## config.mk

```make
export PLATFORM = ihp-sg13g2
export DESIGN_NAME = ram_axi_bridge_flat
export DESIGN_NICKNAME = d
export VERILOG_FILES = /design/src/rtl/ram_axi_bridge_pkg.sv /design/src/rtl/ram_axi_bridge_if.sv /design/src/rtl/ram_axi_bridge.sv /design/src/flat_wrapper.sv
export SDC_FILE = /design/constraint.sdc
export NUM_CORES = 1
export LEC_CHECK = 0
export ABC_AREA = 1
export BUFFER_PORTS_ARGS = -buffer_cell sg13g2_buf_2
export CORE_UTILIZATION = 43
export DETAILED_ROUTE_END_ITERATION = 10
export PLACE_DENSITY = 0.79
export SETUP_SLACK_MARGIN = 0.02
export SLEW_MARGIN = 20
export SYNTH_ARGS = -nofsm -noshare
export SYNTH_HDL_FRONTEND = slang
export SYNTH_SLANG_ARGS = --single-unit
```

## constraint.sdc

```tcl
create_clock -name clk -period 1 [get_ports clk]
set_input_delay 0.2 -clock clk [delete_from_list [all_inputs] [get_ports clk]]
set_output_delay 0.2 -clock clk [all_outputs]
set_load 0.01 [all_outputs]
```

## src/rtl/ram_axi_bridge_pkg.sv

```systemverilog
// Shared definitions for the RAM-to-AXI4 single-beat bridge:
// AXI burst and response encodings, the ID width and the FSM state type.
package ram_axi_bridge_pkg;

    localparam int AXI_ID_W = 4;

    localparam logic [1:0] BURST_FIXED = 2'b00;
    localparam logic [1:0] BURST_INCR  = 2'b01;
    localparam logic [1:0] BURST_WRAP  = 2'b10;

    localparam logic [1:0] RESP_OKAY   = 2'b00;
    localparam logic [1:0] RESP_EXOKAY = 2'b01;
    localparam logic [1:0] RESP_SLVERR = 2'b10;
    localparam logic [1:0] RESP_DECERR = 2'b11;

    typedef enum logic [2:0] {
        IDLE    = 3'd0,
        RD_ADDR = 3'd1,
        RD_DATA = 3'd2,
        WR_REQ  = 3'd3,
        WR_RESP = 3'd4,
        DONE    = 3'd5
    } state_t;

endpackage

```

## src/rtl/ram_axi_bridge_if.sv

```systemverilog
// AXI4 bus bundle between the bridge (master) and the memory system (slave).
interface ram_axi_bridge_if;
    import ram_axi_bridge_pkg::*;

    logic                aw_valid;
    logic                aw_ready;
    logic [63:0]         aw_addr;
    logic [AXI_ID_W-1:0] aw_id;
    logic [7:0]          aw_len;
    logic [2:0]          aw_size;
    logic [1:0]          aw_burst;

    logic                w_valid;
    logic                w_ready;
    logic [63:0]         w_data;
    logic [7:0]          w_strb;
    logic                w_last;

    logic                b_valid;
    logic                b_ready;
    logic [1:0]          b_resp;
    logic [AXI_ID_W-1:0] b_id;

    logic                ar_valid;
    logic                ar_ready;
    logic [63:0]         ar_addr;
    logic [AXI_ID_W-1:0] ar_id;
    logic [7:0]          ar_len;
    logic [2:0]          ar_size;
    logic [1:0]          ar_burst;

    logic                r_valid;
    logic                r_ready;
    logic [63:0]         r_data;
    logic [1:0]          r_resp;
    logic                r_last;
    logic [AXI_ID_W-1:0] r_id;

    modport master (
        output aw_valid, aw_addr, aw_id, aw_len, aw_size, aw_burst,
        input  aw_ready,
        output w_valid, w_data, w_strb, w_last,
        input  w_ready,
        input  b_valid, b_resp, b_id,
        output b_ready,
        output ar_valid, ar_addr, ar_id, ar_len, ar_size, ar_burst,
        input  ar_ready,
        input  r_valid, r_data, r_resp, r_last, r_id,
        output r_ready
    );

    modport slave (
        input  aw_valid, aw_addr, aw_id, aw_len, aw_size, aw_burst,
        output aw_ready,
        input  w_valid, w_data, w_strb, w_last,
        output w_ready,
        output b_valid, b_resp, b_id,
        input  b_ready,
        input  ar_valid, ar_addr, ar_id, ar_len, ar_size, ar_burst,
        output ar_ready,
        output r_valid, r_data, r_resp, r_last, r_id,
        input  r_ready
    );

endinterface

```

## src/rtl/ram_axi_bridge.sv

```systemverilog
// RAM-style request port to AXI4 master bridge, one single-beat transaction
// outstanding at a time. Request fields are latched on acceptance and every
// AXI payload is driven from that copy.
// Optional feature: define RAM_AXI_BRIDGE_RESP_CHECK_EN to flag non-OKAY
// read/write responses on the sticky bus_err_o output.
//
// state   | meaning
// --------+-----------------------------------------------------------
// IDLE    | waiting for cen; latches the request when it arrives
// RD_ADDR | ar_valid held until the read address is accepted
// RD_DATA | r_ready high, waiting for the read beat
// WR_REQ  | aw_valid / w_valid, each dropped after its own handshake
// WR_RESP | b_ready high, waiting for the write response
// DONE    | one-cycle ram_rw_ready_o pulse, then back to IDLE
module ram_axi_bridge
    import ram_axi_bridge_pkg::*;
(
    input  logic                    clk,
    input  logic                    rst_n,

    input  logic                    ram_rw_cen_i,
    input  logic                    ram_rw_wen_i,
    input  logic [63:0]             ram_rw_addr_i,
    input  logic [63:0]             ram_rw_wdata_i,
    input  logic [7:0]              ram_rw_wmask_i,
    input  logic [2:0]              ram_rw_size_i,
    output logic                    ram_rw_ready_o,
    output logic [63:0]             ram_rw_data_o,

    output logic                    bus_err_o,

    ram_axi_bridge_if.master        axi
);

    state_t      r_state;
    logic [63:0] r_addr;
    logic [63:0] r_wdata;
    logic [7:0]  r_wmask;
    logic [2:0]  r_size;
    logic        r_wen;

    logic        r_ar_valid;
    logic        r_r_ready;
    logic        r_aw_valid;
    logic        r_w_valid;
    logic        r_b_ready;
    logic        r_aw_done;
    logic        r_w_done;
    logic        r_rw_ready;
    logic [63:0] r_rdata;

    wire w_ar_hs = r_ar_valid & axi.ar_ready;
    wire w_r_hs  = r_r_ready  & axi.r_valid;
    wire w_aw_hs = r_aw_valid & axi.aw_ready;
    wire w_w_hs  = r_w_valid  & axi.w_ready;
    wire w_b_hs  = r_b_ready  & axi.b_valid;

    // Done-so-far including this cycle, so a same-cycle AW+W finish advances.
    wire w_aw_done_nxt = r_aw_done | w_aw_hs;
    wire w_w_done_nxt  = r_w_done  | w_w_hs;

    assign axi.aw_valid = r_aw_valid;
    assign axi.aw_addr  = r_addr;
    assign axi.aw_id    = AXI_ID_W'(0);
    assign axi.aw_len   = 8'd0;
    assign axi.aw_size  = r_size;
    assign axi.aw_burst = BURST_INCR;

    assign axi.w_valid  = r_w_valid;
    assign axi.w_data   = r_wdata;
    assign axi.w_strb   = r_wmask;
    assign axi.w_last   = 1'b1;

    assign axi.b_ready  = r_b_ready;

    assign axi.ar_valid = r_ar_valid;
    assign axi.ar_addr  = r_addr;
    assign axi.ar_id    = AXI_ID_W'(0);
    assign axi.ar_len   = 8'd0;
    assign axi.ar_size  = r_size;
    assign axi.ar_burst = BURST_INCR;

    assign axi.r_ready  = r_r_ready;

    assign ram_rw_ready_o = r_rw_ready;
    assign ram_rw_data_o  = r_rdata;

    // Transaction FSM with registered handshake outputs and latched request.
    always_ff @(posedge clk) begin
        if (!rst_n) begin
            r_state    <= IDLE;
            r_addr     <= '0;
            r_wdata    <= '0;
            r_wmask    <= '0;
            r_size     <= '0;
            r_wen      <= 1'b0;
            r_ar_valid <= 1'b0;
            r_r_ready  <= 1'b0;
            r_aw_valid <= 1'b0;
            r_w_valid  <= 1'b0;
            r_b_ready  <= 1'b0;
            r_aw_done  <= 1'b0;
            r_w_done   <= 1'b0;
            r_rw_ready <= 1'b0;
            r_rdata    <= '0;
        end else begin
            case (r_state)
                IDLE: begin
                    if (ram_rw_cen_i) begin
                        r_addr  <= ram_rw_addr_i;
                        r_wdata <= ram_rw_wdata_i;
                        r_wmask <= ram_rw_wmask_i;
                        r_size  <= ram_rw_size_i;
                        r_wen   <= ram_rw_wen_i;
                        if (ram_rw_wen_i) begin
                            r_aw_valid <= 1'b1;
                            r_w_valid  <= 1'b1;
                            r_state    <= WR_REQ;
                        end else begin
                            r_ar_valid <= 1'b1;
                            r_state    <= RD_ADDR;
                        end
                    end
                end
                RD_ADDR: begin
                    if (w_ar_hs) begin
                        r_ar_valid <= 1'b0;
                        r_r_ready  <= 1'b1;
                        r_state    <= RD_DATA;
                    end
                end
                RD_DATA: begin
                    if (w_r_hs) begin
                        r_r_ready  <= 1'b0;
                        r_rdata    <= axi.r_data;
                        r_rw_ready <= 1'b1;
                        r_state    <= DONE;
                    end
                end
                WR_REQ: begin
                    if (w_aw_hs) r_aw_valid <= 1'b0;
                    if (w_w_hs)  r_w_valid  <= 1'b0;
                    if (w_aw_done_nxt && w_w_done_nxt) begin
                        r_aw_done <= 1'b0;
                        r_w_done  <= 1'b0;
                        r_b_ready <= 1'b1;
                        r_state   <= WR_RESP;
                    end else begin
                        r_aw_done <= w_aw_done_nxt;
                        r_w_done  <= w_w_done_nxt;
                    end
                end
                WR_RESP: begin
                    if (w_b_hs) begin
                        r_b_ready  <= 1'b0;
                        r_rw_ready <= 1'b1;
                        r_state    <= DONE;
                    end
                end
                DONE: begin
                    r_rw_ready <= 1'b0;
                    r_state    <= IDLE;
                end
                default: r_state <= IDLE;
            endcase
        end
    end

`ifdef RAM_AXI_BRIDGE_RESP_CHECK_EN
    logic r_bus_err;
    wire  w_resp_err = (w_r_hs && (axi.r_resp != RESP_OKAY)) ||
                       (w_b_hs && (axi.b_resp != RESP_OKAY));

    // Sticky error flag; only reset clears it.
    always_ff @(posedge clk) begin
        if (!rst_n)          r_bus_err <= 1'b0;
        else if (w_resp_err) r_bus_err <= 1'b1;
    end

    assign bus_err_o = r_bus_err;

    // IDs/last are fixed for single-beat ID-0 traffic; wen kept for debug visibility.
    wire w_unused = ^{axi.b_id, axi.r_id, axi.r_last, r_wen};
`else
    assign bus_err_o = 1'b0;

    // IDs/last are fixed for single-beat ID-0 traffic; responses are not checked.
    wire w_unused = ^{axi.b_id, axi.r_id, axi.r_last, axi.r_resp, axi.b_resp, r_wen};
`endif

endmodule

```

## src/flat_wrapper.sv

```systemverilog
// flat-port wrapper written by rule: the top's interface ports become plain ports
module ram_axi_bridge_flat import ram_axi_bridge_pkg::*;
  (clk, rst_n, ram_rw_cen_i, ram_rw_wen_i, ram_rw_addr_i, ram_rw_wdata_i, ram_rw_wmask_i, ram_rw_size_i, ram_rw_ready_o, ram_rw_data_o, bus_err_o, axi_aw_valid, axi_aw_addr, axi_aw_id, axi_aw_len, axi_aw_size, axi_aw_burst, axi_aw_ready, axi_w_valid, axi_w_data, axi_w_strb, axi_w_last, axi_w_ready, axi_b_valid, axi_b_resp, axi_b_id, axi_b_ready, axi_ar_valid, axi_ar_addr, axi_ar_id, axi_ar_len, axi_ar_size, axi_ar_burst, axi_ar_ready, axi_r_valid, axi_r_data, axi_r_resp, axi_r_last, axi_r_id, axi_r_ready);
  ram_axi_bridge_if axi_i ();
  input  logic clk;
  input  logic rst_n;
  input  logic ram_rw_cen_i;
  input  logic ram_rw_wen_i;
  input  logic [63:0] ram_rw_addr_i;
  input  logic [63:0] ram_rw_wdata_i;
  input  logic [7:0] ram_rw_wmask_i;
  input  logic [2:0] ram_rw_size_i;
  output logic ram_rw_ready_o;
  output logic [63:0] ram_rw_data_o;
  output logic bus_err_o;
  output wire logic [$bits(axi_i.aw_valid)-1:0] axi_aw_valid;
  output wire logic [$bits(axi_i.aw_addr)-1:0] axi_aw_addr;
  output wire logic [$bits(axi_i.aw_id)-1:0] axi_aw_id;
  output wire logic [$bits(axi_i.aw_len)-1:0] axi_aw_len;
  output wire logic [$bits(axi_i.aw_size)-1:0] axi_aw_size;
  output wire logic [$bits(axi_i.aw_burst)-1:0] axi_aw_burst;
  input wire logic [$bits(axi_i.aw_ready)-1:0] axi_aw_ready;
  output wire logic [$bits(axi_i.w_valid)-1:0] axi_w_valid;
  output wire logic [$bits(axi_i.w_data)-1:0] axi_w_data;
  output wire logic [$bits(axi_i.w_strb)-1:0] axi_w_strb;
  output wire logic [$bits(axi_i.w_last)-1:0] axi_w_last;
  input wire logic [$bits(axi_i.w_ready)-1:0] axi_w_ready;
  input wire logic [$bits(axi_i.b_valid)-1:0] axi_b_valid;
  input wire logic [$bits(axi_i.b_resp)-1:0] axi_b_resp;
  input wire logic [$bits(axi_i.b_id)-1:0] axi_b_id;
  output wire logic [$bits(axi_i.b_ready)-1:0] axi_b_ready;
  output wire logic [$bits(axi_i.ar_valid)-1:0] axi_ar_valid;
  output wire logic [$bits(axi_i.ar_addr)-1:0] axi_ar_addr;
  output wire logic [$bits(axi_i.ar_id)-1:0] axi_ar_id;
  output wire logic [$bits(axi_i.ar_len)-1:0] axi_ar_len;
  output wire logic [$bits(axi_i.ar_size)-1:0] axi_ar_size;
  output wire logic [$bits(axi_i.ar_burst)-1:0] axi_ar_burst;
  input wire logic [$bits(axi_i.ar_ready)-1:0] axi_ar_ready;
  input wire logic [$bits(axi_i.r_valid)-1:0] axi_r_valid;
  input wire logic [$bits(axi_i.r_data)-1:0] axi_r_data;
  input wire logic [$bits(axi_i.r_resp)-1:0] axi_r_resp;
  input wire logic [$bits(axi_i.r_last)-1:0] axi_r_last;
  input wire logic [$bits(axi_i.r_id)-1:0] axi_r_id;
  output wire logic [$bits(axi_i.r_ready)-1:0] axi_r_ready;
  assign axi_aw_valid = axi_i.aw_valid;
  assign axi_aw_addr = axi_i.aw_addr;
  assign axi_aw_id = axi_i.aw_id;
  assign axi_aw_len = axi_i.aw_len;
  assign axi_aw_size = axi_i.aw_size;
  assign axi_aw_burst = axi_i.aw_burst;
  assign axi_i.aw_ready = axi_aw_ready;
  assign axi_w_valid = axi_i.w_valid;
  assign axi_w_data = axi_i.w_data;
  assign axi_w_strb = axi_i.w_strb;
  assign axi_w_last = axi_i.w_last;
  assign axi_i.w_ready = axi_w_ready;
  assign axi_i.b_valid = axi_b_valid;
  assign axi_i.b_resp = axi_b_resp;
  assign axi_i.b_id = axi_b_id;
  assign axi_b_ready = axi_i.b_ready;
  assign axi_ar_valid = axi_i.ar_valid;
  assign axi_ar_addr = axi_i.ar_addr;
  assign axi_ar_id = axi_i.ar_id;
  assign axi_ar_len = axi_i.ar_len;
  assign axi_ar_size = axi_i.ar_size;
  assign axi_ar_burst = axi_i.ar_burst;
  assign axi_i.ar_ready = axi_ar_ready;
  assign axi_i.r_valid = axi_r_valid;
  assign axi_i.r_data = axi_r_data;
  assign axi_i.r_resp = axi_r_resp;
  assign axi_i.r_last = axi_r_last;
  assign axi_i.r_id = axi_r_id;
  assign axi_r_ready = axi_i.r_ready;
  ram_axi_bridge u_core (.clk(clk), .rst_n(rst_n), .ram_rw_cen_i(ram_rw_cen_i), .ram_rw_wen_i(ram_rw_wen_i), .ram_rw_addr_i(ram_rw_addr_i), .ram_rw_wdata_i(ram_rw_wdata_i), .ram_rw_wmask_i(ram_rw_wmask_i), .ram_rw_size_i(ram_rw_size_i), .ram_rw_ready_o(ram_rw_ready_o), .ram_rw_data_o(ram_rw_data_o), .bus_err_o(bus_err_o), .axi(axi_i));
endmodule
```

After elaboration in Yosys (flattened, before gate mapping)
Cells that the tools add are included.
{"block": "classes", "n_mux": 28, "mul": 0, "n_lt_le_gt_ge": 0, "n_bitwise": 7, "n_eq_ne": 14, "reduce_logical": 16, "div": 0, "addsub": 0, "shift": 0}
{"operator": "$mux W1", "n": 15}
{"operator": "$mux W3", "n": 5}
{"operator": "$pmux W3 S5", "n": 1}
{"operator": "$ne A2 B1 Y1 const B", "n": 6}
{"operator": "$reduce_and A4 Y1", "n": 3}
{"operator": "$pmux W1 S2", "n": 5}
{"operator": "$reduce_and A3 Y1", "n": 3}
{"operator": "$reduce_bool A2 Y1", "n": 4}
{"operator": "$eq A3 B2 Y1 const B", "n": 2}
{"operator": "$eq A3 B3 Y1 const B", "n": 2}
{"operator": "$ne A2 B2 Y1 const B", "n": 3}
{"operator": "$and A1 B1 Y1", "n": 5}
{"operator": "$reduce_and A5 Y1", "n": 1}
{"operator": "$reduce_and A2 Y1", "n": 2}
{"operator": "$eq A3 B1 Y1 const B", "n": 1}
{"operator": "$logic_not A3 Y1", "n": 1}
{"operator": "$pmux W1 S3", "n": 1}
{"operator": "$reduce_bool A3 Y1", "n": 1}
{"operator": "$mux W2", "n": 1}
{"operator": "$or A1 B1 Y1", "n": 2}
{"operator": "$logic_and A1 B1 Y1", "n": 1}
{"block": "totals", "word_cells": 79, "rom_bits": 0, "memories": 0, "register_bits": 214, "input_bits": 225, "latch_bits": 0, "out_inout_bits": 306, "mem_bits_rw": 0}

Logic depth before layout (Yosys ltp)
Gate-level depths: netlist of the first run.
{"block": "logic_depth", "ltp_word": 5, "ltp_mapped": 8, "ltp_nobuf": 8}

Worst setup path after synthesis of the first run
OpenSTA, ideal clock, no wires.
{"block": "synth_path", "kind": "register to register", "start": "reg u_core.r_state[2]", "end": "reg u_core.r_addr[54] (netlist: u_core.axi.ar_addr[54])", "arrival_time_ps": 816, "setup_time_ps": 122, "period_less_slack_ps": 939, "path_buffers": 4, "required_time_ps": 878, "slack_ps": 61, "stages_incl_launch_ff": 9, "cell_sequence": "dfrbpq_1 -> buf_8 -> nor2_2 -> nand3_1 -> buf_4 -> buf_8 -> buf_4 -> o21ai_1 -> a21oi_1"}
{"block": "synth_via", "elab_chain_cells": 2}
{"item": "from (decl)", "line_no": "ram_axi_bridge.sv:35", "rtl": "state_t r_state;"}
{"item": "from (signal assigned)", "line_no": "ram_axi_bridge.sv:91", "rtl": "r_state <= IDLE;"}
{"item": "from (signal assigned)", "line_no": "ram_axi_bridge.sv:118", "rtl": "r_state <= WR_REQ;"}
{"item": "from (signal assigned)", "line_no": "ram_axi_bridge.sv:121", "rtl": "r_state <= RD_ADDR;"}
{"item": "$logic_not A3 Y1", "line_no": "ram_axi_bridge.sv:107", "rtl": "case (r_state)"}
{"item": "$reduce_and A2 Y1 (no line)"}
{"item": "to (signal assigned)", "line_no": "ram_axi_bridge.sv:110", "rtl": "r_addr <= ram_rw_addr_i;"}
{"item": "to (decl)", "line_no": "ram_axi_bridge.sv:36", "rtl": "logic [63:0] r_addr;"}
No other way between the ends.
A chain may end at the register's enable or synchronous reset.

Worst setup path in the final report of the first run
{"block": "layout_path", "start": "reg u_core.r_state[2]", "end": "reg u_core.r_wdata[2] (netlist: u_core.axi.w_data[2])"}
{"block": "layout_via", "elab_chain_cells": 2}
{"item": "$logic_not A3 Y1", "line_no": "ram_axi_bridge.sv:107"}
{"item": "$reduce_and A2 Y1 (no line)"}
{"item": "to (signal assigned)", "line_no": "ram_axi_bridge.sv:111", "rtl": "r_wdata <= ram_rw_wdata_i;"}
{"item": "to (decl)", "line_no": "ram_axi_bridge.sv:37", "rtl": "logic [63:0] r_wdata;"}
No other way between the ends.

==> tab_implementation.tex, run 1 <==
\begin{tabular}{lr}
\hline
Metric & Value \\
\hline
\multicolumn{2}{l}{\textbf{GRT}} \\
\quad Antenna violations before repair & 0 \\
\quad Wire length of the first global-routing pass & 72,630 um \\
\quad Vias in the first global route & 9,291 \\
\quad Grt total ovfl & 0 \\
\quad Pin count of the biggest net entering global routing & 9 \\
\quad Total global routing track utilization & 11.28\% \\
\multicolumn{2}{l}{\textbf{Timing}} \\
\quad Clock skew after layout & 9.349 ps \\
\quad Crit share post-route & 112.9\% \\
\quad WHS & 62.13 ps \\
\quad Max-fanout violation count & 0 \\
\quad Final critical-path required period & 1129 ps \\
\quad Worst slew slack as a fraction of its limit & 90.37\% \\
\quad Setup repair after global routing missed its margin & yes \\
\quad Worst setup margin & -128.8 ps \\
\quad Final slew viol count & 0 \\
\quad Final hold violation count & 0 \\
\quad Final number of setup-violating endpoints & 178 \\
\quad Achievable clock frequency & 0.8859 GHz \\
\quad Slew at the pin closest to its max-slew limit & 241.5 ps \\
\multicolumn{2}{l}{\textbf{Clock tree}} \\
\quad Number of hold buffers added after cts & 0 \\
\quad Clock transition at the registers of the reported paths & 30 ps \\
\quad Clock tree from TritonCTS & done \\
\quad Clock latency reported for the late side of the worst-skew pair & 300 ps \\
\quad Root cell of the clock tree & sg13g2\_buf\_8 \\
\quad Clock tree buffer depth & 3 \\
\quad Number of CTS-inserted buffers & 32 \\
\quad Clock H-tree levels & 2 \\
\quad Sinks on Clock Net & 214 \\
\multicolumn{2}{l}{\textbf{Worst hold path}} \\
\quad Worst hold path type & in -> reg \\
\multicolumn{2}{l}{\textbf{Critical path}} \\
\quad Max stage delay cell, worst path & sg13g2\_dfrbpq\_2 \\
\quad Data required time at the worst endpoint & 1180 ps \\
\quad Data arrival at the endpoint of the critical path & 1310 ps \\
\quad Most Frequent Cell on Critical Path & sg13g2\_buf\_16 \\
\quad Category of the worst setup path launch point & register \\
\quad Category of the worst setup path capture point & register \\
\quad Maximum fanout along the worst path & 8 \\
\quad Setup CP Type & reg -> reg \\
\quad Maximum single-stage delay on the critical path & 190 ps \\
\quad Critical path, cell by cell & nor2\_2 > nand3\_1 > buf\_8 > buf\_16 > buf\_16 > buf\_1 > buf\_4 > o21ai\_1 > a21oi\_1 \\
\multicolumn{2}{l}{\textbf{Synth}} \\
\quad Cell count after synthesis & 1,069 \\
\quad Fraction of the yosys area taken by sequential cells & 59.96\% \\
\quad Number of warning messages in the yosys log & 1 \\
\quad Mapped Area & 17,490 um\^{}2 \\
\quad Mean area per synthesized cell & 16.36 um\^{}2 \\
\quad Number of synthesized register bits & 214 \\
\quad Library cells used by synthesis & 22 \\
\multicolumn{2}{l}{\textbf{Floorplanning}} \\
\quad Number of rows created at floorplan & 52 \\
\quad Number of tap cells inserted & 0 \\
\quad Die footprint & 56,000 um\^{}2 \\
\quad Die outline height & 236.7 um \\
\quad Starting Density & 44.23\% \\
\quad Die span in x & 236.7 um \\
\quad Top-level port count & 531 \\
\quad Core Box Area & 39,530 um\^{}2 \\
\multicolumn{2}{l}{\textbf{Detailed routing}} \\
\quad Via Count & 9,564 \\
\quad Highest routed metal layer & Metal5 \\
\quad Wire length per cell & 28.21 um \\
\quad DR DRC count & 0 \\
\quad DRC marker count from the first detailed-route iteration & 729 \\
\quad Total Wirelength & 52,170 um \\
\quad Post-route Metal2 wirelength & 26,240 um \\
\quad Post-DRT Antenna Nets & 0 \\
\quad DR WL Metal4 & 2188 um \\
\quad Count of TritonRoute iterations in the first routing pass & 4 \\
\quad Vias per Instance & 5.173 \\
\quad Metal3 Wirelength & 23,730 um \\
\multicolumn{2}{l}{\textbf{Layout}} \\
\quad Leading cell types in the layout, fill and taps excluded & sg13g2\_buf\_2, sg13g2\_tiehi, sg13g2\_dfrbpq\_1 \\
\quad Count of antenna diodes in the layout & 0 \\
\quad Syn-to-layout area delta & 54.12\% \\
\quad Share of layout cells above drive strength 1 & 36.56\% \\
\quad Non-Filler Instances & 1,849 \\
\quad Fill cell count & 1,707 \\
\quad Most frequent standard cell in the layout excluding fill and tap cells & sg13g2\_buf\_2 \\
\quad Layout Nets & 2,074 \\
\multicolumn{2}{l}{\textbf{Power and ir drop}} \\
\quad Static leakage power & 1053 nW \\
\quad Peak supply drop & 47,970 uV \\
\quad Power per Cell Area & 1055 nW/um\^{}2 \\
\multicolumn{2}{l}{\textbf{Run status}} \\
\quad Status & finished, violations left \\
\quad Violations in the final reports & negative setup slack \\
\multicolumn{2}{l}{\textbf{Place}} \\
\quad Cell total after placement & 1,786 \\
\quad Placer congestion estimate & 0.6544 \\
\quad Half-perimeter wire length after detailed placement & 40,360 um \\
\quad Worst setup timing slack at the placement stage & -216.9 ps \\
\quad Port Buf Inserts & 487 \\
\multicolumn{2}{l}{\textbf{Flow run}} \\
\quad Max Cap Viol & 0 \\
\hline
\end{tabular}
==> timing repair <==
item / CTS / global route
setup buffers: 18 / 13
resized for setup: 90 / 46
endpoints found under the hold margin: 0 / 0
pin swaps: 19 / 26
endpoints found under the setup margin: 182 / 211
==> cell usage after synthesis <==
| cell | n | area share [%] |
|---|---|---|
| sg13g2_o21ai_1 | 206 | 11 |
| sg13g2_nand2b_1 | 2 | 0.10 |
| sg13g2_buf_8 | 9 | 1.2 |
| sg13g2_inv_1 | 211 | 6.6 |
| sg13g2_nand2_1 | 22 | 0.91 |
| sg13g2_inv_2 | 2 | 0.083 |
| sg13g2_buf_1 | 118 | 4.9 |
| sg13g2_nand3b_1 | 1 | 0.073 |
| sg13g2_a21oi_1 | 211 | 11 |
| sg13g2_dfrbpq_1 | 214 | 60 |
| sg13g2_nor2_2 | 3 | 0.19 |
| sg13g2_tiehi | 1 | 0.042 |
| sg13g2_nor4_1 | 1 | 0.062 |
| sg13g2_nor2_1 | 5 | 0.21 |
| sg13g2_a21oi_2 | 1 | 0.083 |
| sg13g2_buf_2 | 15 | 0.78 |
| sg13g2_nor3_1 | 3 | 0.16 |
| sg13g2_buf_4 | 24 | 2.0 |
| sg13g2_nand2_2 | 2 | 0.12 |
| sg13g2_nor2b_1 | 6 | 0.31 |
| sg13g2_nand3_1 | 11 | 0.57 |
| sg13g2_tielo | 1 | 0.042 |
==> through the flow <==
| step | power (W) | setup TNS (ps) | util, % | area (um^2) |
|---|---|---|---|---|
| 2_1_floorplan | 0.01744 | 0 | - | 19240 |
| 3_3_place_gp | 0.02019 | -864.1 | 60.61 | 23960 |
| 3_5_place_dp | 0.02044 | -8368 | 60.65 | 23980 |
| 4_1_cts | 0.02793 | -7990 | 67.05 | 26500 |
| 5_1_grt | 0.02941 | -25430 | 68.17 | 26950 |
| 6_report | 0.02843 | -8077 | 68.17 | 26950 |
==> flip-flops by register name, summed over array words and instances (netlist names) <==
name                   count
u_core.ram_rw_data_o      64
u_core.axi.ar_addr        64
u_core.r_w_done            1
u_core.axi.ar_size         3
u_core.axi.w_strb          8
u_core.r_state             3
u_core.axi.w_valid         1
u_core.r_aw_done           1
u_core.axi.ar_valid        1
u_core.axi.b_ready         1
u_core.axi.r_ready         1
u_core.axi.aw_valid        1
u_core.ram_rw_ready_o      1
u_core.axi.w_data         64
==> power by group <==
part	internal [W]	switching (W)
sequential	0.0138	0.000731
clock	0.00441	0.00247
combinational	0.00341	0.00359
total	0.0216	0.00679
==> critical path, delay by kind of cell (launching register included) <==
family / cells / cell delay, ps
and+or+nand+nor: 2 / 210
buffers and inverters: 5 / 440
DFF: 1 / 190
AOI/OAI and AO/OA: 2 / 160
==> cell families after synthesis <==
logic type / count (synthesis) / share of synthesized area, %
AOI/OAI and AO/OA: 418 / 21.72
buffers and inverters: 379 / 15.53
and+or+nand+nor: 56 / 2.708
DFF: 214 / 59.96
other: 2 / 0.08301
==> cell type report <==
cell class	count	area [um^2]	share of cell area, %
sequential	214	10490	38.91
tie	244	1771	6.571
clock inverter	1	7.258	0.02693
timing repair buffer	670	7720	28.65
inverter	213	1165	4.322
multi-input combinational	474	4411	16.37
clock buffer	33	1388	5.150
==> layer usage <==
layer,GRT usage (%),vias up
Metal1,-,4846
Metal4,0.4264,2
Metal2,27.24,4387
Metal3,18.32,329
Metal5,0,-
==> final timing paths <==
kind	start	endpoint	slack (ps)	cells after the start
min	axi_r_data[55]	u_core.ram_rw_data_o[55]$_SDFFE_PN0P_	60	3
max reg2reg	u_core.r_state[2]$_SDFFE_PN0P_	u_core.axi.w_data[2]$_SDFFE_PN0P_	-130	9
min reg2reg	u_core.axi.w_data[41]$_SDFFE_PN0P_	u_core.axi.w_data[41]$_SDFFE_PN0P_	280	2
max	u_core.r_state[2]$_SDFFE_PN0P_	u_core.axi.w_data[2]$_SDFFE_PN0P_	-130	9
Note: power is estimated with default switching activity, not from simulation.
==> run 2: changes to the inputs <==
--- a/config.mk
+++ b/config.mk
@@ -5,11 +5,10 @@
 export SDC_FILE = /design/constraint.sdc
 export NUM_CORES = 1
 export LEC_CHECK = 0
-export ABC_AREA = 1
-export BUFFER_PORTS_ARGS = -buffer_cell sg13g2_buf_2
+export BUFFER_PORTS_ARGS = -buffer_cell sg13g2_buf_4
 export CORE_UTILIZATION = 43
 export DETAILED_ROUTE_END_ITERATION = 10
-export PLACE_DENSITY = 0.79
+export PLACE_DENSITY = 0.78
 export SETUP_SLACK_MARGIN = 0.02
 export SLEW_MARGIN = 20
 export SYNTH_ARGS = -nofsm -noshare
==> tab_implementation.tex, run 2 <==
\begin{tabular}{lr}
\hline
Metric & Value \\
\hline
\multicolumn{2}{l}{\textbf{Run status}} \\
\quad Status & finished, violations left (unchanged) \\
\quad Violations in the final reports & negative setup slack (unchanged) \\
\multicolumn{2}{l}{\textbf{Timing}} \\
\quad Clock skew after layout & 6.885 ps (was 9.349 ps) \\
\quad Final critical-path required period & 1102 ps (was 1129 ps) \\
\quad WHS & 129.5 ps (was 62.13 ps) \\
\quad Worst slew slack as a fraction of its limit & 93.20\% (was 90.37\%) \\
\quad Final slew viol count & 0 (unchanged) \\
\quad Slew at the pin closest to its max-slew limit & 170.5 ps (was 241.5 ps) \\
\quad Final number of setup-violating endpoints & 191 (was 178) \\
\quad Achievable clock frequency & 0.9072 GHz (was 0.8859 GHz) \\
\quad Final hold violation count & 0 (unchanged) \\
\quad Max-fanout violation count & 0 (unchanged) \\
\quad Worst setup margin & -102.3 ps (was -128.8 ps) \\
\quad Crit share post-route & 110.2\% (was 112.9\%) \\
\quad Setup repair after global routing missed its margin & yes (unchanged) \\
\multicolumn{2}{l}{\textbf{Detailed routing}} \\
\quad Count of TritonRoute iterations in the first routing pass & 4 (unchanged) \\
\quad Total Wirelength & 47,150 um (was 52,170 um) \\
\quad Vias per Instance & 4.668 (was 5.173) \\
\quad DRC marker count from the first detailed-route iteration & 230 (was 729) \\
\quad Metal3 Wirelength & 23,010 um (was 23,730 um) \\
\quad Highest routed metal layer & Metal4 (was Metal5) \\
\quad DR WL Metal4 & 207 um (was 2188 um) \\
\quad Post-DRT Antenna Nets & 0 (unchanged) \\
\quad DR DRC count & 0 (unchanged) \\
\quad Via Count & 7,352 (was 9,564) \\
\quad Wire length per cell & 29.94 um (was 28.21 um) \\
\quad Post-route Metal2 wirelength & 23,930 um (was 26,240 um) \\
\multicolumn{2}{l}{\textbf{Synth}} \\
\quad Number of synthesized register bits & 214 (unchanged) \\
\quad Most area-hungry cell type in the Yosys netlist & sg13g2\_dfrbpq\_1 (unchanged) \\
\quad Mean area per synthesized cell & 21.64 um\^{}2 (was 16.36 um\^{}2) \\
\quad Library cells used by synthesis & 26 (was 22) \\
\quad Top-area cell type share of the netlist area & 58.08\% (was 59.96\%) \\
\quad Cell count after synthesis & 834 (was 1,069) \\
\quad Number of warning messages in the yosys log & 1 (unchanged) \\
\quad Most repeated cell in the gate-level netlist after synthesis & sg13g2\_dfrbpq\_1 (unchanged) \\
\quad Fraction of the yosys area taken by sequential cells & 58.08\% (was 59.96\%) \\
\quad Mapped Area & 18,050 um\^{}2 (was 17,490 um\^{}2) \\
\quad Synth top cells by count & sg13g2\_dfrbpq\_1, sg13g2\_and2\_1, sg13g2\_mux2\_1 (was sg13g2\_dfrbpq\_1, sg13g2\_a21oi\_1, sg13g2\_inv\_1) \\
\quad Synth area leaders & sg13g2\_dfrbpq\_1, sg13g2\_mux2\_1, sg13g2\_and2\_1, sg13g2\_buf\_1, sg13g2\_buf\_8 (was sg13g2\_dfrbpq\_1, sg13g2\_a21oi\_1, sg13g2\_o21ai\_1, sg13g2\_inv\_1, sg13g2\_buf\_1) \\
\quad Post-synth top flop & sg13g2\_dfrbpq\_1 (unchanged) \\
\multicolumn{2}{l}{\textbf{Critical path}} \\
\quad Category of the worst setup path launch point & register (unchanged) \\
\quad Category of the worst setup path capture point & register (unchanged) \\
\quad Maximum fanout along the worst path & 8 (unchanged) \\
\quad Crit Reg-Reg Startpoint & u\_core.r\_state[1]\$\_SDFFE\_PN0P\_ (was u\_core.r\_state[2]\$\_SDFFE\_PN0P\_) \\
\quad Capturing point of the worst reg2reg path & u\_core.axi.ar\_addr[12]\$\_SDFFE\_PN0P\_ (was u\_core.axi.w\_data[2]\$\_SDFFE\_PN0P\_) \\
\quad Data arrival at the endpoint of the critical path & 1280 ps (was 1310 ps) \\
\quad Flop2flop setup slack & -100 ps (was -130 ps) \\
\quad Worst R2R Path Depth & 8 (was 9) \\
\quad Critical Path Source & u\_core.r\_state[1]\$\_SDFFE\_PN0P\_ (was u\_core.r\_state[2]\$\_SDFFE\_PN0P\_) \\
\quad Setup CP Type & reg -> reg (unchanged) \\
\quad Data required time at the worst endpoint & 1170 ps (was 1180 ps) \\
\multicolumn{2}{l}{\textbf{Clock tree}} \\
\quad Clock H-tree levels & 2 (unchanged) \\
\quad Clock latency reported for the late side of the worst-skew pair & 300 ps (about the same) \\
\quad Clock tree buffer depth & 3 (unchanged) \\
\quad Clock tree from TritonCTS & done (unchanged) \\
\quad Sinks on Clock Net & 214 (unchanged) \\
\quad Root cell of the clock tree & sg13g2\_buf\_8 (unchanged) \\
\quad Clock transition at the registers of the reported paths & 30 ps (about the same) \\
\quad Number of CTS-inserted buffers & 32 (unchanged) \\
\quad Number of hold buffers added after cts & 0 (unchanged) \\
\multicolumn{2}{l}{\textbf{Layout}} \\
\quad Count of antenna diodes in the layout & 0 (unchanged) \\
\quad Most frequent standard cell in the layout excluding fill and tap cells & sg13g2\_buf\_4 (was sg13g2\_buf\_2) \\
\quad Share of layout cells above drive strength 1 & 37.52\% (was 36.56\%) \\
\quad Non-Filler Instances & 1,575 (was 1,849) \\
\quad Layout Nets & 1,800 (was 2,074) \\
\quad Leading cell types in the layout, fill and taps excluded & sg13g2\_buf\_4, sg13g2\_tiehi, sg13g2\_dfrbpq\_1 (was sg13g2\_buf\_2, sg13g2\_tiehi, sg13g2\_dfrbpq\_1) \\
\quad Syn-to-layout area delta & 61.60\% (was 54.12\%) \\
\quad Fill cell count & 1,803 (was 1,707) \\
\multicolumn{2}{l}{\textbf{Power and ir drop}} \\
\quad Static leakage power & 1038 nW (was 1053 nW) \\
\quad Peak supply drop & 13,050 uV (was 47,970 uV) \\
\quad Overall power consumption & 0.02976 W (was 0.02843 W) \\
\quad Power per Cell Area & 1020 nW/um\^{}2 (was 1055 nW/um\^{}2) \\
\multicolumn{2}{l}{\textbf{GRT}} \\
\quad Grt total ovfl & 0 (unchanged) \\
\quad Pin count of the biggest net entering global routing & 9 (unchanged) \\
\quad Total global routing track utilization & 10.59\% (was 11.28\%) \\
\quad Wire length of the first global-routing pass & 68,410 um (was 72,630 um) \\
\quad Antenna violations before repair & 0 (unchanged) \\
\quad Vias in the first global route & 8,270 (was 9,291) \\
\multicolumn{2}{l}{\textbf{Floorplanning}} \\
\quad Core Box Area & 40,970 um\^{}2 (was 39,530 um\^{}2) \\
\quad Die outline height & 239.9 um (was 236.7 um) \\
\quad Top-level port count & 531 (unchanged) \\
\quad Die span in x & 239.9 um (was 236.7 um) \\
\quad Starting Density & 44.06\% (was 44.23\%) \\
\quad Number of rows created at floorplan & 53 (was 52) \\
\quad Die footprint & 57,540 um\^{}2 (was 56,000 um\^{}2) \\
\quad Number of tap cells inserted & 0 (unchanged) \\
\multicolumn{2}{l}{\textbf{Worst hold path}} \\
\quad Origin of the worst min-delay path & ram\_rw\_wen\_i (was axi\_r\_data[55]) \\
\quad Worst hold path type & in -> reg (unchanged) \\
\quad Hold EP & u\_core.axi.ar\_valid\$\_SDFFE\_PN0P\_ (was u\_core.ram\_rw\_data\_o[55]\$\_SDFFE\_PN0P\_) \\
\quad Worst hold stages & 4 (was 3) \\
\multicolumn{2}{l}{\textbf{Place}} \\
\quad Port Buf Inserts & 487 (unchanged) \\
\quad Placer congestion estimate & 0.6212 (was 0.6544) \\
\quad Cell total after placement & 1,528 (was 1,786) \\
\quad Worst setup timing slack at the placement stage & -158.5 ps (was -216.9 ps) \\
\quad Half-perimeter wire length after detailed placement & 39,620 um (was 40,360 um) \\
\multicolumn{2}{l}{\textbf{Flow run}} \\
\quad Max Cap Viol & 0 (unchanged) \\
\hline
\end{tabular}
## run 2: cell types whose count changed after synthesis, moves of 3 or more
cell / change
sg13g2_mux2_1: +203
sg13g2_a21o_1: +4
sg13g2_inv_1: -203
sg13g2_and2_1: +204
sg13g2_buf_1: +3
sg13g2_buf_8: +9
sg13g2_o21ai_1: -200
sg13g2_buf_4: -19
sg13g2_a21oi_1: -204
sg13g2_nor2b_1: -6
sg13g2_nand2_1: -16
sg13g2_buf_2: -13
## run 2: kinds of logic (layout without fill, tap and decap cells)
family | after synthesis | after routing | synth area share [%]
flops | 214 | 214 | 58.08
mux | 203 | 203 | 20.41
other cells | 2 | 244 | 0.08042
compound gates | 20 | 20 | 1.156
buf+inv | 155 | 654 | 8.213
simple gates | 240 | 240 | 12.06
## run 2: routing by layer
| layer | GRT usage [%] | vias to the layer above |
|---|---|---|
| Metal1 | - | 4088 |
| Metal3 | 18.46 | 39 |
| Metal5 | 0 | - |
| Metal4 | 0 | 0 |
| Metal2 | 24.44 | 3225 |
## run 2: stage by stage
step | area, um^2 | setup TNS, ps | utilization, %
final | 29170 | -9242 | 71.20
after global routing | 29170 | -19220 | 71.20
after CTS | 28970 | -6029 | 70.71
after detailed placement | 26700 | -17290 | 65.17
after global placement | 26700 | -12850 | 65.17
after floorplan | 19920 | -479.4 | -
## run 2: power breakdown
part           internal, W  switching [W]
clock network      0.00441        0.00240
logic              0.00596        0.00303
registers           0.0133       0.000628
## run 2: worst max-delay path by stage
stage | depth (start not counted) | to | slack, ps
after floorplan | 8 | u_core.ram_rw_data_o[0]$_SDFFE_PN0P_ | -4
after global placement | 7 | u_core.axi.ar_addr[32]$_SDFFE_PN0P_ | -100
after detailed placement | 6 | u_core.ram_rw_data_o[61]$_SDFFE_PN0P_ | -160
after CTS | 8 | u_core.axi.ar_addr[16]$_SDFFE_PN0P_ | -70
after global routing | 8 | u_core.axi.ar_addr[47]$_SDFFE_PN0P_ | -150
final | 8 | u_core.axi.ar_addr[12]$_SDFFE_PN0P_ | -100
## run 2: repair_timing
| item | in CTS | in global routing |
|---|---|---|
| endpoints found under the setup margin | 208 | 211 |
| gates resized for setup | 62 | 17 |
| pin swaps | 5 | 11 |
| setup buffers | 8 | 5 |
## run 2: area by class of cell
cell class	instances	area (um^2)	share of cell area, %
flip-flops and latches	214	10490	35.96
repair buffers	612	9380	32.16
multi-input cells	463	6089	20.88
tie cells	244	1771	6.071
clock buffers	33	1388	4.759
inverters	8	43.55	0.1493
clock inverters	1	7.258	0.02488
## run 2: worst max-delay path: stages, from the launching register on
cell and delay, ps:
sg13g2_dfrbpq_2 200, sg13g2_nor2_2 70, sg13g2_nand3b_1 100, sg13g2_buf_4 110
sg13g2_buf_8 100, sg13g2_buf_16 90, sg13g2_buf_8 80, sg13g2_mux2_1 140
sg13g2_and2_1 110
==> run 3: changes to the inputs <==
--- a/config.mk
+++ b/config.mk
@@ -5,10 +5,11 @@
 export SDC_FILE = /design/constraint.sdc
 export NUM_CORES = 1
 export LEC_CHECK = 0
+export ABC_AREA = 1
 export BUFFER_PORTS_ARGS = -buffer_cell sg13g2_buf_4
 export CORE_UTILIZATION = 43
 export DETAILED_ROUTE_END_ITERATION = 10
-export PLACE_DENSITY = 0.78
+export PLACE_DENSITY = 0.79
 export SETUP_SLACK_MARGIN = 0.02
 export SLEW_MARGIN = 20
 export SYNTH_ARGS = -nofsm -noshare
==> tab_implementation.tex, run 3 (synthesis results as in run 1) <==
\begin{tabular}{lr}
\hline
Metric & Value \\
\hline
\multicolumn{2}{l}{\textbf{Run status}} \\
\quad Status & finished, violations left (unchanged) \\
\quad Violations in the final reports & negative setup slack (unchanged) \\
\multicolumn{2}{l}{\textbf{Clock tree}} \\
\quad Clock tree buffer depth & 3 (unchanged) \\
\quad Clock H-tree levels & 2 (unchanged) \\
\quad Clock latency reported for the late side of the worst-skew pair & 300 ps (about the same) \\
\quad Number of CTS-inserted buffers & 32 (unchanged) \\
\quad Sinks on Clock Net & 214 (unchanged) \\
\quad Clock transition at the registers of the reported paths & 30 ps (about the same) \\
\quad Root cell of the clock tree & sg13g2\_buf\_8 (unchanged) \\
\quad Clock tree from TritonCTS & done (unchanged) \\
\quad Number of hold buffers added after cts & 0 (unchanged) \\
\multicolumn{2}{l}{\textbf{GRT}} \\
\quad Total global routing track utilization & 11.89\% (was 10.59\%) \\
\quad Antenna violations before repair & 0 (unchanged) \\
\quad Pin count of the biggest net entering global routing & 9 (unchanged) \\
\quad Vias in the first global route & 9,423 (was 8,270) \\
\quad Grt total ovfl & 0 (unchanged) \\
\quad Wire length of the first global-routing pass & 75,400 um (was 68,410 um) \\
\multicolumn{2}{l}{\textbf{Timing}} \\
\quad Final number of setup-violating endpoints & 177 (was 191) \\
\quad Worst setup margin & -194.7 ps (was -102.3 ps) \\
\quad Max-fanout violation count & 0 (unchanged) \\
\quad Worst slew slack as a fraction of its limit & 91.08\% (was 93.20\%) \\
\quad Final hold violation count & 0 (unchanged) \\
\quad Clock skew after layout & 7.345 ps (was 6.885 ps) \\
\quad Achievable clock frequency & 0.8371 GHz (was 0.9072 GHz) \\
\quad Setup repair after global routing missed its margin & yes (unchanged) \\
\quad Crit share post-route & 119.5\% (was 110.2\%) \\
\quad Final critical-path required period & 1195 ps (was 1102 ps) \\
\quad Slew at the pin closest to its max-slew limit & 223.7 ps (was 170.5 ps) \\
\quad Final slew viol count & 0 (unchanged) \\
\multicolumn{2}{l}{\textbf{Critical path}} \\
\quad Buf/Inv on CP & 5 (was 4) \\
\quad Most Frequent Cell on Critical Path & sg13g2\_buf\_16 (was sg13g2\_buf\_8) \\
\quad Maximum fanout along the worst path & 7 (was 8) \\
\quad Category of the worst setup path capture point & register (unchanged) \\
\quad Cell family contributing the most delay on the critical path & buffers and inverters (unchanged) \\
\quad Max stage delay cell, worst path & sg13g2\_dfrbpq\_2 (unchanged) \\
\quad Flop2flop setup slack & -190 ps (was -100 ps) \\
\quad Maximum single-stage delay on the critical path & 190 ps (was 200 ps) \\
\quad Data arrival at the endpoint of the critical path & 1350 ps (was 1280 ps) \\
\quad Worst R2R Path Depth & 9 (was 8) \\
\quad Setup CP Type & reg -> reg (unchanged) \\
\quad Capturing point of the worst reg2reg path & u\_core.axi.w\_data[25]\$\_SDFFE\_PN0P\_ (was u\_core.axi.ar\_addr[12]\$\_SDFFE\_PN0P\_) \\
\quad Data required time at the worst endpoint & 1160 ps (was 1170 ps) \\
\quad Category of the worst setup path launch point & register (unchanged) \\
\quad Crit Reg-Reg Startpoint & u\_core.r\_state[1]\$\_SDFFE\_PN0P\_ (unchanged) \\
\quad Critical path, cell by cell & nor2\_2 > nand3\_1 > buf\_8 > buf\_16 > buf\_16 > buf\_16 > buf\_2 > o21ai\_1 > a21oi\_1 (was nor2\_2 > nand3b\_1 > buf\_4 > buf\_8 > buf\_16 > buf\_8 > mux2\_1 > and2\_1) \\
\multicolumn{2}{l}{\textbf{Place}} \\
\quad Half-perimeter wire length after detailed placement & 41,980 um (was 39,620 um) \\
\quad Port Buf Inserts & 487 (unchanged) \\
\quad Worst setup timing slack at the placement stage & -198.9 ps (was -158.5 ps) \\
\quad Cell total after placement & 1,787 (was 1,528) \\
\quad Area of placed instances & 26,510 um\^{}2 (was 26,700 um\^{}2) \\
\quad Placer congestion estimate & 0.6548 (was 0.6212) \\
\multicolumn{2}{l}{\textbf{Worst hold path}} \\
\quad Worst hold path type & in -> reg (unchanged) \\
\quad Origin of the worst min-delay path & axi\_r\_data[3] (was ram\_rw\_wen\_i) \\
\quad Hold EP & u\_core.ram\_rw\_data\_o[3]\$\_SDFFE\_PN0P\_ (was u\_core.axi.ar\_valid\$\_SDFFE\_PN0P\_) \\
\quad Worst hold stages & 3 (was 4) \\
\multicolumn{2}{l}{\textbf{Layout}} \\
\quad Layout Nets & 2,076 (was 1,800) \\
\quad Non-Filler Cell Area, Final & 29,590 um\^{}2 (was 29,170 um\^{}2) \\
\quad Leading cell types in the layout, fill and taps excluded & sg13g2\_buf\_4, sg13g2\_tiehi, sg13g2\_dfrbpq\_1 (unchanged) \\
\quad Count of antenna diodes in the layout & 0 (unchanged) \\
\quad Fill cell count & 1,501 (was 1,803) \\
\quad Non-Filler Instances & 1,851 (was 1,575) \\
\quad Share of layout cells above drive strength 1 & 37.39\% (was 37.52\%) \\
\quad Syn-to-layout area delta & 69.25\% (was 61.60\%) \\
\quad Most frequent standard cell in the layout excluding fill and tap cells & sg13g2\_buf\_4 (unchanged) \\
\multicolumn{2}{l}{\textbf{Detailed routing}} \\
\quad Post-DRT Antenna Nets & 0 (unchanged) \\
\quad Highest routed metal layer & Metal5 (was Metal4) \\
\quad Vias per Instance & 5.269 (was 4.668) \\
\quad DR DRC count & 0 (unchanged) \\
\quad Via Count & 9,752 (was 7,352) \\
\quad Post-route Metal2 wirelength & 28,280 um (was 23,930 um) \\
\quad Wire length per cell & 30.72 um (was 29.94 um) \\
\quad Metal3 Wirelength & 26,380 um (was 23,010 um) \\
\quad DRC marker count from the first detailed-route iteration & 633 (was 230) \\
\quad Count of TritonRoute iterations in the first routing pass & 5 (was 4) \\
\quad Total Wirelength & 56,870 um (was 47,150 um) \\
\quad DR WL Metal4 & 2181 um (was 207 um) \\
\multicolumn{2}{l}{\textbf{Floorplanning}} \\
\quad Core Box Area & 39,530 um\^{}2 (was 40,970 um\^{}2) \\
\quad Die outline height & 236.7 um (was 239.9 um) \\
\quad Starting Density & 44.23\% (was 44.06\%) \\
\quad Number of tap cells inserted & 0 (unchanged) \\
\quad Top-level port count & 531 (unchanged) \\
\quad Number of rows created at floorplan & 52 (was 53) \\
\quad Die span in x & 236.7 um (was 239.9 um) \\
\quad Die footprint & 56,000 um\^{}2 (was 57,540 um\^{}2) \\
\multicolumn{2}{l}{\textbf{Power and ir drop}} \\
\quad Power per Cell Area & 1039 nW/um\^{}2 (was 1020 nW/um\^{}2) \\
\quad Static leakage power & 965.9 nW (was 1038 nW) \\
\quad Peak supply drop & 21,960 uV (was 13,050 uV) \\
\quad Overall power consumption & 0.03074 W (was 0.02976 W) \\
\multicolumn{2}{l}{\textbf{Flow run}} \\
\quad Max Cap Viol & 0 (unchanged) \\
\hline
\end{tabular}
## run 3: changes by cell type in the layout (fill, tap and decap cells not counted), sizes merged, moves of 4 or more
cell / previous run / this run
mux2: 203 / 0
nand2: 6 / 24
a21oi: 7 / 212
and2: 204 / 0
inv: 9 / 214
o21ai: 6 / 206
nor2b: 0 / 6
a21o: 4 / 0
buf: 645 / 705
## run 3: cell type report
type | count | area, um^2 | area share [%]
sequential | 214 | 10490 | 35.43
timing repair buffer | 672 | 10360 | 35.01
multi-input combinational | 474 | 4414 | 14.92
tie | 244 | 1771 | 5.984
clock buffer | 33 | 1388 | 4.690
inverter | 213 | 1168 | 3.948
clock inverter | 1 | 7.258 | 0.02452
## run 3: metrics by stage
stage / hold WS (ps) / utilization (%) / TNS, ps
after detailed placement: 280.3 / 67.06 / -6659
after CTS: 38.34 / 72.71 / -1008
after floorplan: 280.1 / - / 0
final: 61.01 / 74.86 / -9098
after global routing: 25.35 / 74.86 / -24020
after global placement: 277.4 / 67.05 / -6337
## run 3: timing repair
item,4_1_cts,5_1_grt
endpoints found under the setup margin,168,213
pin swaps,17,38
setup buffers,14,23
endpoints found under the hold margin,0,0
resized for setup,104,79
## run 3: worst max path at each step
stage                                         startpoint                             endpoint  cells past startpoint
final                     u_core.r_state[1]$_SDFFE_PN0P_   u_core.axi.w_data[25]$_SDFFE_PN0P_                      9
after global routing      u_core.r_state[1]$_SDFFE_PN0P_   u_core.axi.w_data[25]$_SDFFE_PN0P_                      9
after CTS                 u_core.r_state[1]$_SDFFE_PN0P_   u_core.axi.w_data[22]$_SDFFE_PN0P_                      8
after detailed placement                    ram_rw_cen_i  u_core.axi.ar_addr[51]$_SDFFE_PN0P_                      8
after global placement                      ram_rw_cen_i  u_core.axi.ar_addr[29]$_SDFFE_PN0P_                      7
after floorplan           u_core.r_state[2]$_SDFFE_PN0P_  u_core.axi.ar_addr[54]$_SDFFE_PN0P_                      8
## run 3: tightest hold or removal path, delay by kind of cell
family / cells / cell delay [ps]
buf+inv: 2 / 90
compound gates: 1 / 40
## run 3: report_power, final
part | total, W | switching (W) | internal (W)
logic | 0.00914 | 0.00395 | 0.00519
clock network | 0.00691 | 0.00249 | 0.00442
registers | 0.0147 | 0.000880 | 0.0138
total | 0.0307 | 0.00732 | 0.0234
## run 3: per-layer routing
| metal | vias to the layer above | GRT usage, % |
|---|---|---|
| Metal1 | 4858 | - |
| Metal4 | 6 | 0.1783 |
| Metal3 | 344 | 20.08 |
| Metal5 | - | 0 |
| Metal2 | 4544 | 28.03 |
